**config.mk**
```make
export PLATFORM = ihp-sg13g2
export DESIGN_NAME = complex_acc
export DESIGN_NICKNAME = d
export VERILOG_FILES = /design/src/rtl/complex_pkg.sv /design/src/rtl/complex_add_lane.sv /design/src/rtl/complex_acc.sv
export SDC_FILE = /design/constraint.sdc
export NUM_CORES = 1
export LEC_CHECK = 0
export ABC_AREA = 1
export BUFFER_PORTS_ARGS = -buffer_cell sg13g2_buf_1
export CORE_ASPECT_RATIO = 1.25
export CORE_MARGIN = 35
export CORE_UTILIZATION = 51
export CTS_CLUSTER_DIAMETER = 150
export CTS_CLUSTER_SIZE = 4
export DETAILED_ROUTE_END_ITERATION = 6
export PLACE_DENSITY = 0.77
export REMOVE_ABC_BUFFERS = 1
export SETUP_SLACK_MARGIN = 0.1
export SYNTH_ARGS = -nofsm -noshare
export SYNTH_HDL_FRONTEND = slang
export SYNTH_SLANG_ARGS = --single-unit
```
**constraint.sdc**
```tcl
create_clock -name clk -period 3.2 [get_ports clk]
set_clock_uncertainty 0.15 [all_clocks]
set_input_delay 0.32 -clock clk [delete_from_list [all_inputs] [get_ports clk]]
set_output_delay 0.32 -clock clk [all_outputs]
set_load 0.1 [all_outputs]
```
**src/rtl/complex_pkg.sv**
```systemverilog
// Shared types and helpers for the complex frame accumulator: product slicing,
// sign extension and the accumulator FSM state encoding.
package complex_pkg;

    localparam int OP_W   = 32;
    localparam int IN_W   = 65;
    localparam int PROD_W = 2 * IN_W;
    // OP_W bits of headroom above a sample cover any practical FRAME_LEN growth.
    localparam int SEXT_W = IN_W + OP_W;

    typedef enum logic [1:0] {
        IDLE = 2'd0,
        ACC  = 2'd1,
        DONE = 2'd2
    } state_t;

    function automatic logic [IN_W-1:0] get_real(input logic [PROD_W-1:0] prod);
        return prod[PROD_W-1:IN_W];
    endfunction

    function automatic logic [IN_W-1:0] get_imag(input logic [PROD_W-1:0] prod);
        return prod[IN_W-1:0];
    endfunction

    function automatic logic [SEXT_W-1:0] sext(input logic [IN_W-1:0] x);
        return {{OP_W{x[IN_W-1]}}, x};
    endfunction

endpackage

```
**src/rtl/complex_add_lane.sv**
```systemverilog
// One accumulator lane: adds a sign-extended IN_W sample to an ACC_W running sum.
// The real and imaginary lanes are independent instances of this adder.
module complex_add_lane #(
    parameter int IN_W  = 65,
    parameter int ACC_W = 68
) (
    input  logic signed [ACC_W-1:0] acc_i,
    input  logic signed [IN_W-1:0]  sample_i,
    output logic signed [ACC_W-1:0] sum_o
);
    import complex_pkg::*;

    logic [SEXT_W-1:0] ext_s;

    assign ext_s = sext(sample_i);
    assign sum_o = acc_i + $signed(ext_s[ACC_W-1:0]);

endmodule

```
**src/rtl/complex_acc.sv**
```systemverilog
// Frame accumulator: sums FRAME_LEN accepted complex products, then presents the
// frame sum on a valid/ready handshake and holds it until taken or flushed.
module complex_acc #(
    parameter int FRAME_LEN = 8,
    parameter int IN_W      = 65,
    parameter int ACC_W     = IN_W + $clog2(FRAME_LEN)
) (
    input  logic                               clk,
    input  logic                               rst,
    input  logic                               in_valid,
    output logic                               in_ready,
    input  logic [2*IN_W-1:0]                  result,
    input  logic                               flush,
    output logic                               out_valid,
    input  logic                               out_ready,
    output logic signed [ACC_W-1:0]            out_real,
    output logic signed [ACC_W-1:0]            out_imag,
    output logic [$clog2(FRAME_LEN+1)-1:0]     frame_cnt
);
    import complex_pkg::*;

    localparam int              CNT_W    = $clog2(FRAME_LEN + 1);
    localparam logic [CNT_W-1:0] LAST_CNT = CNT_W'(FRAME_LEN - 1);

    state_t                  state_q, state_d;
    logic signed [ACC_W-1:0] acc_re_q, acc_re_d, acc_im_q, acc_im_d;
    logic signed [ACC_W-1:0] sum_re_s, sum_im_s;
    logic [CNT_W-1:0]        cnt_q, cnt_d;
    logic                    in_ready_q, in_ready_d;
    logic                    out_valid_q, out_valid_d;
    logic                    accept_s;

    // The accumulators are zero in IDLE, so the same adder also loads the first sample.
    complex_add_lane #(.IN_W(IN_W), .ACC_W(ACC_W)) u_lane_re (
        .acc_i    (acc_re_q),
        .sample_i (get_real(result)),
        .sum_o    (sum_re_s)
    );

    complex_add_lane #(.IN_W(IN_W), .ACC_W(ACC_W)) u_lane_im (
        .acc_i    (acc_im_q),
        .sample_i (get_imag(result)),
        .sum_o    (sum_im_s)
    );

    assign accept_s = in_valid && in_ready_q;

    // Next-state, accumulator, counter and handshake-output computation.
    always_comb begin
        state_d     = state_q;
        acc_re_d    = acc_re_q;
        acc_im_d    = acc_im_q;
        cnt_d       = cnt_q;
        in_ready_d  = in_ready_q;
        out_valid_d = out_valid_q;
        if (flush) begin
            state_d     = IDLE;
            acc_re_d    = {ACC_W{1'b0}};
            acc_im_d    = {ACC_W{1'b0}};
            cnt_d       = {CNT_W{1'b0}};
            in_ready_d  = 1'b1;
            out_valid_d = 1'b0;
        end else begin
            case (state_q)
                IDLE, ACC: begin
                    if (accept_s) begin
                        acc_re_d = sum_re_s;
                        acc_im_d = sum_im_s;
                        cnt_d    = cnt_q + CNT_W'(1);
                        if (cnt_q == LAST_CNT) begin
                            state_d     = DONE;
                            in_ready_d  = 1'b0;
                            out_valid_d = 1'b1;
                        end else begin
                            state_d = ACC;
                        end
                    end else begin
                        state_d = state_q;
                    end
                end
                DONE: begin
                    if (out_ready) begin
                        state_d     = IDLE;
                        acc_re_d    = {ACC_W{1'b0}};
                        acc_im_d    = {ACC_W{1'b0}};
                        cnt_d       = {CNT_W{1'b0}};
                        in_ready_d  = 1'b1;
                        out_valid_d = 1'b0;
                    end else begin
                        state_d = state_q;
                    end
                end
                default: begin
                    state_d     = IDLE;
                    acc_re_d    = {ACC_W{1'b0}};
                    acc_im_d    = {ACC_W{1'b0}};
                    cnt_d       = {CNT_W{1'b0}};
                    in_ready_d  = 1'b1;
                    out_valid_d = 1'b0;
                end
            endcase
        end
    end

    // FSM state, accumulators, counter and registered handshake outputs.
    always_ff @(posedge clk or posedge rst) begin
        if (rst) begin
            state_q     <= IDLE;
            acc_re_q    <= {ACC_W{1'b0}};
            acc_im_q    <= {ACC_W{1'b0}};
            cnt_q       <= {CNT_W{1'b0}};
            in_ready_q  <= 1'b1;
            out_valid_q <= 1'b0;
        end else begin
            state_q     <= state_d;
            acc_re_q    <= acc_re_d;
            acc_im_q    <= acc_im_d;
            cnt_q       <= cnt_d;
            in_ready_q  <= in_ready_d;
            out_valid_q <= out_valid_d;
        end
    end

    assign in_ready  = in_ready_q;
    assign out_valid = out_valid_q;
    assign out_real  = acc_re_q;
    assign out_imag  = acc_im_q;
    assign frame_cnt = cnt_q;

endmodule
```
==> impl_metrics.env, run 1 <==
export IMPL_outcome="complete, but fails checks"
export IMPL_violations="fanout limit, setup timing"
export IMPL_grt_max_degree=17
export IMPL_postLayoutCoreUtil=0.644
export IMPL_cts_tree="built"
export IMPL_path_max_fanout=3
export IMPL_setup_tns_ns=-0.0887
export IMPL_p_clk_frac=0.186
export IMPL_place_congestion=0.569
export IMPL_cts_max_path_buffers=3
export IMPL_drc=0
export IMPL_worstMarginPinSlew_ns=0.523
export IMPL_p_sw_mw=5.44
export IMPL_register_area_um2=7060
export IMPL_die_y_um=305
export IMPL_top_layer="Metal5"
export IMPL_place_area_um2=25300
export IMPL_fmax_mhz=306
export IMPL_synth_top_flop_cell="dfrbpq_1"
export IMPL_synth_area_leaders="dfrbpq_1 31%, nand2_1 13%, nor2_1 8.9%, a21oi_1 8.6%, nand2_2 7.7%"
export IMPL_area_growth_pct=23.7
export IMPL_r2r_worst_path_cells=36
export IMPL_finalCriticalPeriod_ns=3.27
export IMPL_viasPerCell=5.73
export IMPL_min_path_type="input port to flip-flop"
export IMPL_cts_root_buf="buf_8"
export IMPL_reg2reg_from="out_imag[0]"
export IMPL_synth_yosys_seq_area_share=0.312
export IMPL_wl_per_cell_um=24.1
export IMPL_die_area_um2=78900
export IMPL_p_comb_frac=0.507
export IMPL_yosysWarnings=1
export IMPL_seq_power_share=0.308
export IMPL_required_ns=3.30
export IMPL_ys_types=32
export IMPL_die_w_um=258
export IMPL_track_usage=0.0967
export IMPL_drv_fanout=1
export IMPL_wl_metal3_um=26900
export IMPL_ioPinCount=277
export IMPL_antenna_cells=0
export IMPL_synth_top_area_share=0.312
export IMPL_final_nets=2659
export IMPL_setup_viol=2
export IMPL_initial_core_util=0.521
export IMPL_drive_gt1_frac=0.125
export IMPL_grt_pass1_wl_um=89400
export IMPL_cp_end_kind="flip-flop"
export IMPL_cap_violations=0
export IMPL_core_area_um2=43400
export IMPL_cts_num_sinks=144
export IMPL_antenna_found_initial=0
export IMPL_netlist_area_um2=22600
export IMPL_crit_top_cell="buf_1"
export IMPL_slowest_delay_ns=0.19
export IMPL_powerDensity_nw_per_um2=422
export IMPL_dp_hpwl_um=49900
export IMPL_hold_path_end="state_q[1]"
export IMPL_synthCells=1971
export IMPL_r2r_end="out_imag[8]"
export IMPL_rsz0062_at_grt="true"
export IMPL_wl_metal4_um=3500
export IMPL_yosysTopAreaCell="dfrbpq_1"
export IMPL_relSlewSlack=0.791
export IMPL_multiInputGateArea_um2=14000
export IMPL_final_max_slew_viol_count=0
export IMPL_nFillCells=2474
export IMPL_hold_violations=0
export IMPL_fin_area_um2=28000
export IMPL_p_int_mw=6.34
export IMPL_min_from="flush"
export IMPL_crit_arrival_ns=3.37
export IMPL_firstDrtPassIters=4
export IMPL_wl_um=61200
export IMPL_ant_nets=0
export IMPL_taps=0
export IMPL_vias=14500
export IMPL_leakagePower_nw=1100
export IMPL_criticalPathCategory="flip-flop to flip-flop"
export IMPL_clk_latency_ns=0.37
export IMPL_synth_seq_cells=144
export IMPL_power_total_mw=11.8
export IMPL_syn_avg_cell_area_um2=11.5
export IMPL_whs_path_depth=3
export IMPL_p_sw_frac=0.462
export IMPL_cts_buffers=49
export IMPL_drt_metal2_wl_um=30900
export IMPL_grt_pass1_vias=13700
export IMPL_drtIter0Drc=786
export IMPL_cp_start_kind="flip-flop"
export IMPL_io_buffers=276
export IMPL_path_clk_slew_ns=0.03
export IMPL_period_share=1.02
export IMPL_peakVddDrop_v=0.0111
export IMPL_slowest_stage="dfrbpq_2"
export IMPL_rows=61
export IMPL_cts_max_level=5
export IMPL_overflow=0
export IMPL_final_setup_worst_slack_ns=-0.0730
export IMPL_rrSetupSlack_ns=-0.07
export IMPL_dp_slack_ns=-0.0984
-- power groups by stage --
stage	clock network, mW	registers (mW)	logic [mW]
after floorplan	0	5.58	2.46
after global placement	0	3.62	5.59
after detailed placement	0	3.64	5.65
after CTS	2.20	3.62	5.69
after global routing	2.29	3.69	6.42
final	2.19	3.63	5.97
-- state kept, by name, summed over array words and instances (netlist names) --
name and flops:
in_ready 1, out_real 68, out_imag 68, state_q 2, out_valid 1, frame_cnt 4
-- cell usage in the layout (no fill, tap or decap), drive strengths merged, types with 21 or more instances in the layout --
master,n
a21oi,214
nand2,576
nor2,287
o21ai,160
xnor2,86
nand3,60
and2,21
inv,244
dfrbpq,144
nand2b,24
buf,589
nor2b,86
-- critical path, delay by kind of cell, from the launching register on --
| family | cells | cell delay (ns) |
|---|---|---|
| xor gates and xnor gates | 1 | 0.10 |
| buffers and inverters | 25 | 1.81 |
| and+or+nand+nor | 8 | 0.63 |
| DFF | 1 | 0.19 |
| AOI/OAI and AO/OA | 2 | 0.23 |
-- repair_timing --
action / 4_1_cts / 5_1_grt
gates cloned: 0 / 0
endpoints found under the hold margin: 1 / 0
gates resized for setup: 0 / 69
setup buffers: 1 / 113
endpoints found under the setup margin: 1 / 36
pin swaps: 2 / 26
hold buffers: 1 / 0
-- layout make-up --
class	instances	share of cell area
Clock buffer	49	0.0538
Timing Repair Buffer	541	0.142
Clock inverter	16	0.00312
Sequential cell	144	0.253
Multi-Input combinational cell	1560	0.502
Inverter	228	0.0470
-- worst max-delay path by stage --
stage	startpoint	to	slack [ns]	depth (start not counted)
floorplan	in_ready	out_imag[29]	-1.76	9
global placement	result[65]	out_real[67]	0.02	46
detailed placement	result[65]	out_real[65]	-0.1	45
CTS	out_imag[1]	out_imag[64]	0.10	40
global route	out_imag[0]	out_imag[8]	-0.31	36
finish	out_imag[0]	out_imag[8]	-0.07	36
-- logic make-up (layout without fill, tap and decap cells) --
logic type | after synthesis | after routing | synth area share
compound gates | 381 | 381 | 0.154
simple gates | 1081 | 1081 | 0.394
buf+inv | 267 | 834 | 0.0766
flops | 144 | 144 | 0.312
xor+xnor | 98 | 98 | 0.0629
-- stage by stage --
stage,hold slack [ns],instances
final,0.0410,2538
after global routing,0.0406,2538
after CTS,0.0141,2425
after detailed placement,0.143,2358
after global placement,0.142,2358
after floorplan,0.123,1932
-- metal layers --
| metal | vias up | global-route usage |
|---|---|---|
| Metal2 | 6596 | 0.233 |
| Metal1 | 7437 | - |
| Metal5 | - | 0 |
| Metal4 | 4 | 0.00242 |
| Metal3 | 494 | 0.158 |
-- synth_stat cells, types with 11 or more instances --
master and number:
and2_1 21, nand2_2 159, nor3_1 15, dfrbpq_1 144
o21ai_1 160, nand2b_1 18, nor2b_1 85, inv_4 11
xnor2_1 86, xor2_1 12, nand2_1 417, a21oi_1 213
inv_1 210, nor2_1 278, buf_1 26, nand3_1 60
(Power assumes the default switching activity.)
==> inputs of run 2 (changes only) <==
clock period = 3 ns   (was 3.2 ns; I/O delays follow)
==> impl_metrics.env, run 2 (synthesis gave the netlist of run 1 again) <==
export IMPL_multiInputGateArea_um2=14100
export IMPL_wl_um=80800
export IMPL_ant_nets=0
export IMPL_final_setup_worst_slack_ns=-1.03
export IMPL_slowest_stage="dfrbpq_2"
export IMPL_die_w_um=258
export IMPL_cts_root_buf="buf_8"
export IMPL_hold_path_end="out_imag[0]"
export IMPL_crit_top_cell="buf_1"
export IMPL_cp_end_kind="flip-flop"
export IMPL_path_clk_slew_ns=0.03
export IMPL_grt_max_degree=17
export IMPL_dp_slack_ns=-0.290
export IMPL_drv_fanout=1
export IMPL_wl_per_cell_um=27.0
export IMPL_metal3_usage=0.171
export IMPL_setup_viol=74
export IMPL_drive_gt1_frac=0.157
export IMPL_relSlewSlack=0.788
export IMPL_drtIter0Drc=1580
export IMPL_cp_start_kind="flip-flop"
export IMPL_final_common_cell="buf_1"
export IMPL_overflow=0
export IMPL_die_y_um=305
export IMPL_antenna_cells=0
export IMPL_final_nets=3112
export IMPL_grtUsagemetal2=0.278
export IMPL_period_share=1.34
export IMPL_grt_pass1_vias=16000
export IMPL_r2r_end="out_imag[7]"
export IMPL_track_usage=0.119
export IMPL_finalCriticalPeriod_ns=4.03
export IMPL_ioPinCount=277
export IMPL_viasPerCell=6.00
export IMPL_taps=0
export IMPL_layout_common_cells="849 x buf_1, 354 x nand2_1, 273 x nor2_1"
export IMPL_antenna_found_initial=0
export IMPL_initial_core_util=0.521
export IMPL_rows=61
export IMPL_cts_buffers=49
export IMPL_place_congestion=0.569
export IMPL_area_growth_pct=40.7
export IMPL_cts_max_path_buffers=3
export IMPL_violations="fanout limit, setup timing"
export IMPL_whs_path_depth=4
export IMPL_rsz0062_at_grt="true"
export IMPL_top_usage_layer="Metal2"
export IMPL_r2r_worst_path_cells=41
export IMPL_powerDensity_nw_per_um2=436
export IMPL_clk_latency_ns=0.38
export IMPL_criticalPathCategory="flip-flop to flip-flop"
export IMPL_leakagePower_nw=949
export IMPL_cap_violations=0
export IMPL_rrSetupSlack_ns=-1.03
export IMPL_nFillCells=2064
export IMPL_outcome="complete, but fails checks"
export IMPL_fmax_mhz=248
export IMPL_drc=0
export IMPL_cts_num_sinks=144
export IMPL_cts_max_level=5
export IMPL_cts_tree="built"
export IMPL_grt_pass1_wl_um=109000
export IMPL_worstMarginPinSlew_ns=0.531
export IMPL_path_max_fanout=3
export IMPL_die_area_um2=78900
export IMPL_hold_violations=0
export IMPL_slowest_delay_ns=0.22
export IMPL_register_area_um2=7060
export IMPL_final_max_slew_viol_count=0
export IMPL_dp_hpwl_um=50000
export IMPL_core_area_um2=43400
export IMPL_io_buffers=276
export IMPL_peakVddDrop_v=0.00938
export IMPL_firstDrtPassIters=7
export IMPL_hold_slack_ns=0.0947
export IMPL_metal4_usage=0.0420
export IMPL_reg2reg_from="out_imag[1]"
export IMPL_vias=18000
export IMPL_min_from="result[0]"
export IMPL_required_ns=3.07
export IMPL_crit_arrival_ns=4.10
export IMPL_min_path_type="input port to flip-flop"
run 2: cell count changes in the layout (fill, tap and decap cells not counted):
cell	change
buf_2	+115
a21oi_1	-7
nand2_2	+12
nand2_1	-12
buf_1	+321
dlygate4sd3_1	+2
buf_8	+15
a21oi_2	+7
nor2_1	-2
nor2_2	+2
run 2: final cells by class:
class                           count  share of cell area
Multi-Input combinational cell   1560               0.444
Timing Repair Buffer              994               0.243
Sequential cell                   144               0.222
Clock buffer                       49              0.0473
Inverter                          228              0.0413
Clock inverter                     16             0.00274
run 2: routing by layer:
metal	share of wire	wire, µm
Metal2	0.43	35100
Metal3	0.38	31100
Metal4	0.17	14100
Metal5	0.0064	516
run 2: worst max-delay path by stage:
stage / startpoint / endpoint / cells after the start
final: out_imag[1] / out_imag[7] / 41
after global routing: out_imag[1] / out_imag[7] / 44
after CTS: out_real[1] / out_real[62] / 42
after detailed placement: result[65] / out_real[65] / 46
after global placement: result[65] / out_real[67] / 47
after floorplan: in_ready / out_imag[29] / 9
run 2: power by group:
| part | switching, mW | internal (mW) |
|---|---|---|
| sequential | 0.420 | 3.47 |
| combinational | 5.28 | 2.34 |
| clock | 0.769 | 1.60 |
run 2: what timing repair did:
item | in CTS | in global routing
hold buffers | 3 | 0
setup buffers | 425 | 89
pin swaps | 25 | 32
endpoints found under the hold margin | 2 | 0
endpoints found under the setup margin | 25 | 78
resized for setup | 49 | 188
run 2: stage by stage:
stage	setup TNS [ns]	total power, mW	cell area, µm²	utilization	std cells
floorplan	-242.67	8.58	22200	-	1932
global placement	-2.12	9.88	25600	0.591	2409
global route	-39.88	14.5	31800	0.733	2991
detailed placement	-4.41	9.97	25600	0.591	2409
CTS	-0.311	12.9	30500	0.704	2902
finish	-27.70	13.9	31800	0.733	2991
run 2: worst max-delay path, delay by kind of cell, from the launching register on:
| kind | cells | cell delay [ns] |
|---|---|---|
| buffers and inverters | 31 | 2.53 |
| DFF | 1 | 0.22 |
| AOI/OAI and AO/OA | 2 | 0.20 |
| and+or+nand+nor | 8 | 0.78 |
==> inputs of run 3 (changes only) <==
GPL_ROUTABILITY_DRIVEN = 0   (was default)
clock period = 3.4 ns   (was 3 ns; I/O delays follow)
==> impl_metrics.env, run 3 (synthesis gave the netlist of run 1 again) <==
export IMPL_die_w_um=258
export IMPL_drive_gt1_frac=0.123
export IMPL_leakagePower_nw=1150
export IMPL_cts_max_path_buffers=3
export IMPL_drc=0
export IMPL_register_area_um2=7060
export IMPL_wl_per_cell_um=24.2
export IMPL_slowest_delay_ns=0.19
export IMPL_cp_start_kind="flip-flop"
export IMPL_reg2reg_from="out_imag[0]"
export IMPL_cts_tree="built"
export IMPL_hold_slack_ns=0.0310
export IMPL_taps=0
export IMPL_nFillCells=2470
export IMPL_grt_max_degree=17
export IMPL_setup_tns_ns=0
export IMPL_grt_pass1_vias=13200
export IMPL_final_common_cell="buf_1"
export IMPL_final_nets=2568
export IMPL_cts_buffers=49
export IMPL_worstMarginPinSlew_ns=0.519
export IMPL_vias=14100
export IMPL_antenna_found_initial=0
export IMPL_cts_max_level=5
export IMPL_area_growth_pct=20.5
export IMPL_rsz0062_at_grt="true"
export IMPL_cts_num_sinks=144
export IMPL_fmax_mhz=305
export IMPL_stdcell_count=2447
export IMPL_crit_top_cell="buf_1"
export IMPL_min_path_type="input port to flip-flop"
export IMPL_drv_fanout=1
export IMPL_path_max_fanout=3
export IMPL_die_y_um=305
export IMPL_track_usage=0.0934
export IMPL_rrSetupSlack_ns=0.12
export IMPL_antenna_cells=0
export IMPL_ioPinCount=277
export IMPL_wl_metal4_um=3460
export IMPL_required_ns=3.49
export IMPL_viasPerCell=5.76
export IMPL_r2r_worst_path_cells=39
export IMPL_postLayoutCoreUtil=0.628
export IMPL_violations="fanout limit"
export IMPL_criticalPathCategory="flip-flop to flip-flop"
export IMPL_cts_root_buf="buf_8"
export IMPL_dp_hpwl_um=48200
export IMPL_crit_arrival_ns=3.37
export IMPL_ant_nets=0
export IMPL_place_area_um2=24700
export IMPL_hold_buffers=0
export IMPL_crit_end="out_imag[6]"
export IMPL_core_area_um2=43400
export IMPL_final_max_slew_viol_count=0
export IMPL_dp_cells=2275
export IMPL_drtIter0Drc=809
export IMPL_wl_um=59300
export IMPL_firstDrtPassIters=4
export IMPL_clk_latency_ns=0.38
export IMPL_overflow=0
export IMPL_path_clk_slew_ns=0.03
export IMPL_wl_metal3_um=26100
export IMPL_io_buffers=276
export IMPL_layout_common_cells="445 x buf_1, 372 x nand2_1, 277 x nor2_1"
export IMPL_multiInputGateArea_um2=14000
export IMPL_initial_core_util=0.521
export IMPL_powerDensity_nw_per_um2=402
export IMPL_cp_startpoint="out_imag[0]"
export IMPL_fin_area_um2=27200
export IMPL_setup_viol=0
export IMPL_grt_pass1_wl_um=85800
export IMPL_relSlewSlack=0.793
export IMPL_finalCriticalPeriod_ns=3.28
export IMPL_outcome="complete, but fails checks"
export IMPL_period_share=0.965
export IMPL_peakVddDrop_v=0.00866
export IMPL_cp_end_kind="flip-flop"
export IMPL_drt_metal2_wl_um=29800
export IMPL_cap_violations=0
export IMPL_slowest_stage="dfrbpq_2"
export IMPL_r2r_end="out_imag[6]"
export IMPL_die_area_um2=78900
export IMPL_top_layer="Metal4"
export IMPL_hold_violations=0
export IMPL_rows=61
==> run 3: cell types whose count changed in the layout (fill, tap and decap cells not counted), sizes merged <==
cell,before,now
dlygate4sd3,3,0
buf,1040,499
==> run 3: timing repair <==
item                                    4_1_cts  5_1_grt
resized for setup                             0       51
endpoints found under the setup margin        0       27
setup buffers                                 0      107
endpoints found under the hold margin         0        0
==> run 3: where the power goes <==
group	internal, mW	total, mW	switching, mW
combinational	1.40	5.47	4.07
sequential	3.06	3.40	0.339
clock	1.41	2.06	0.653
==> run 3: per-layer routing <==
metal,vias to the layer above,GRT usage
Metal2,6374,0.226
Metal1,7249,-
Metal4,0,0.00210
Metal5,-,0
Metal3,481,0.152
==> run 3: cell type report <==
| type | count | share of cell area |
|---|---|---|
| clock inverter | 16 | 0.00320 |
| timing repair buffer | 450 | 0.120 |
| inverter | 228 | 0.0482 |
| clock buffer | 49 | 0.0552 |
| multi-input combinational | 1560 | 0.514 |
| sequential | 144 | 0.259 |
==> run 3: metrics by stage <==
| stage | worst slack [ns] | power, mW |
|---|---|---|
| 2_1_floorplan | -1.56 | 7.57 |
| 3_3_place_gp | 0.0345 | 8.52 |
| 3_5_place_dp | -0.0409 | 8.59 |
| 4_1_cts | 0.175 | 10.7 |
| 5_1_grt | -0.0757 | 11.5 |
| 6_report | 0.119 | 10.9 |
==> run 3: worst min path at each step <==
| stage | slack [ns] | endpoint | start | depth (start not counted) |
|---|---|---|---|---|
| global placement | 0.14 | state_q[0] | state_q[0] | 2 |
| global route | 0.01 | state_q[1] | out_ready | 3 |
| detailed placement | 0.14 | out_valid | out_valid | 2 |
| finish | 0.03 | state_q[1] | out_ready | 3 |
| CTS | 0.008 | state_q[1] | out_ready | 3 |
| floorplan | 0.12 | state_q[0] | state_q[0] | 2 |
==> run 3: critical path: cells and delay by family, from the launching register on <==
family / cells / cell delay (ns)
simple gates: 5 / 0.40
compound gates: 3 / 0.30
buf+inv: 31 / 2.07
flops: 1 / 0.19
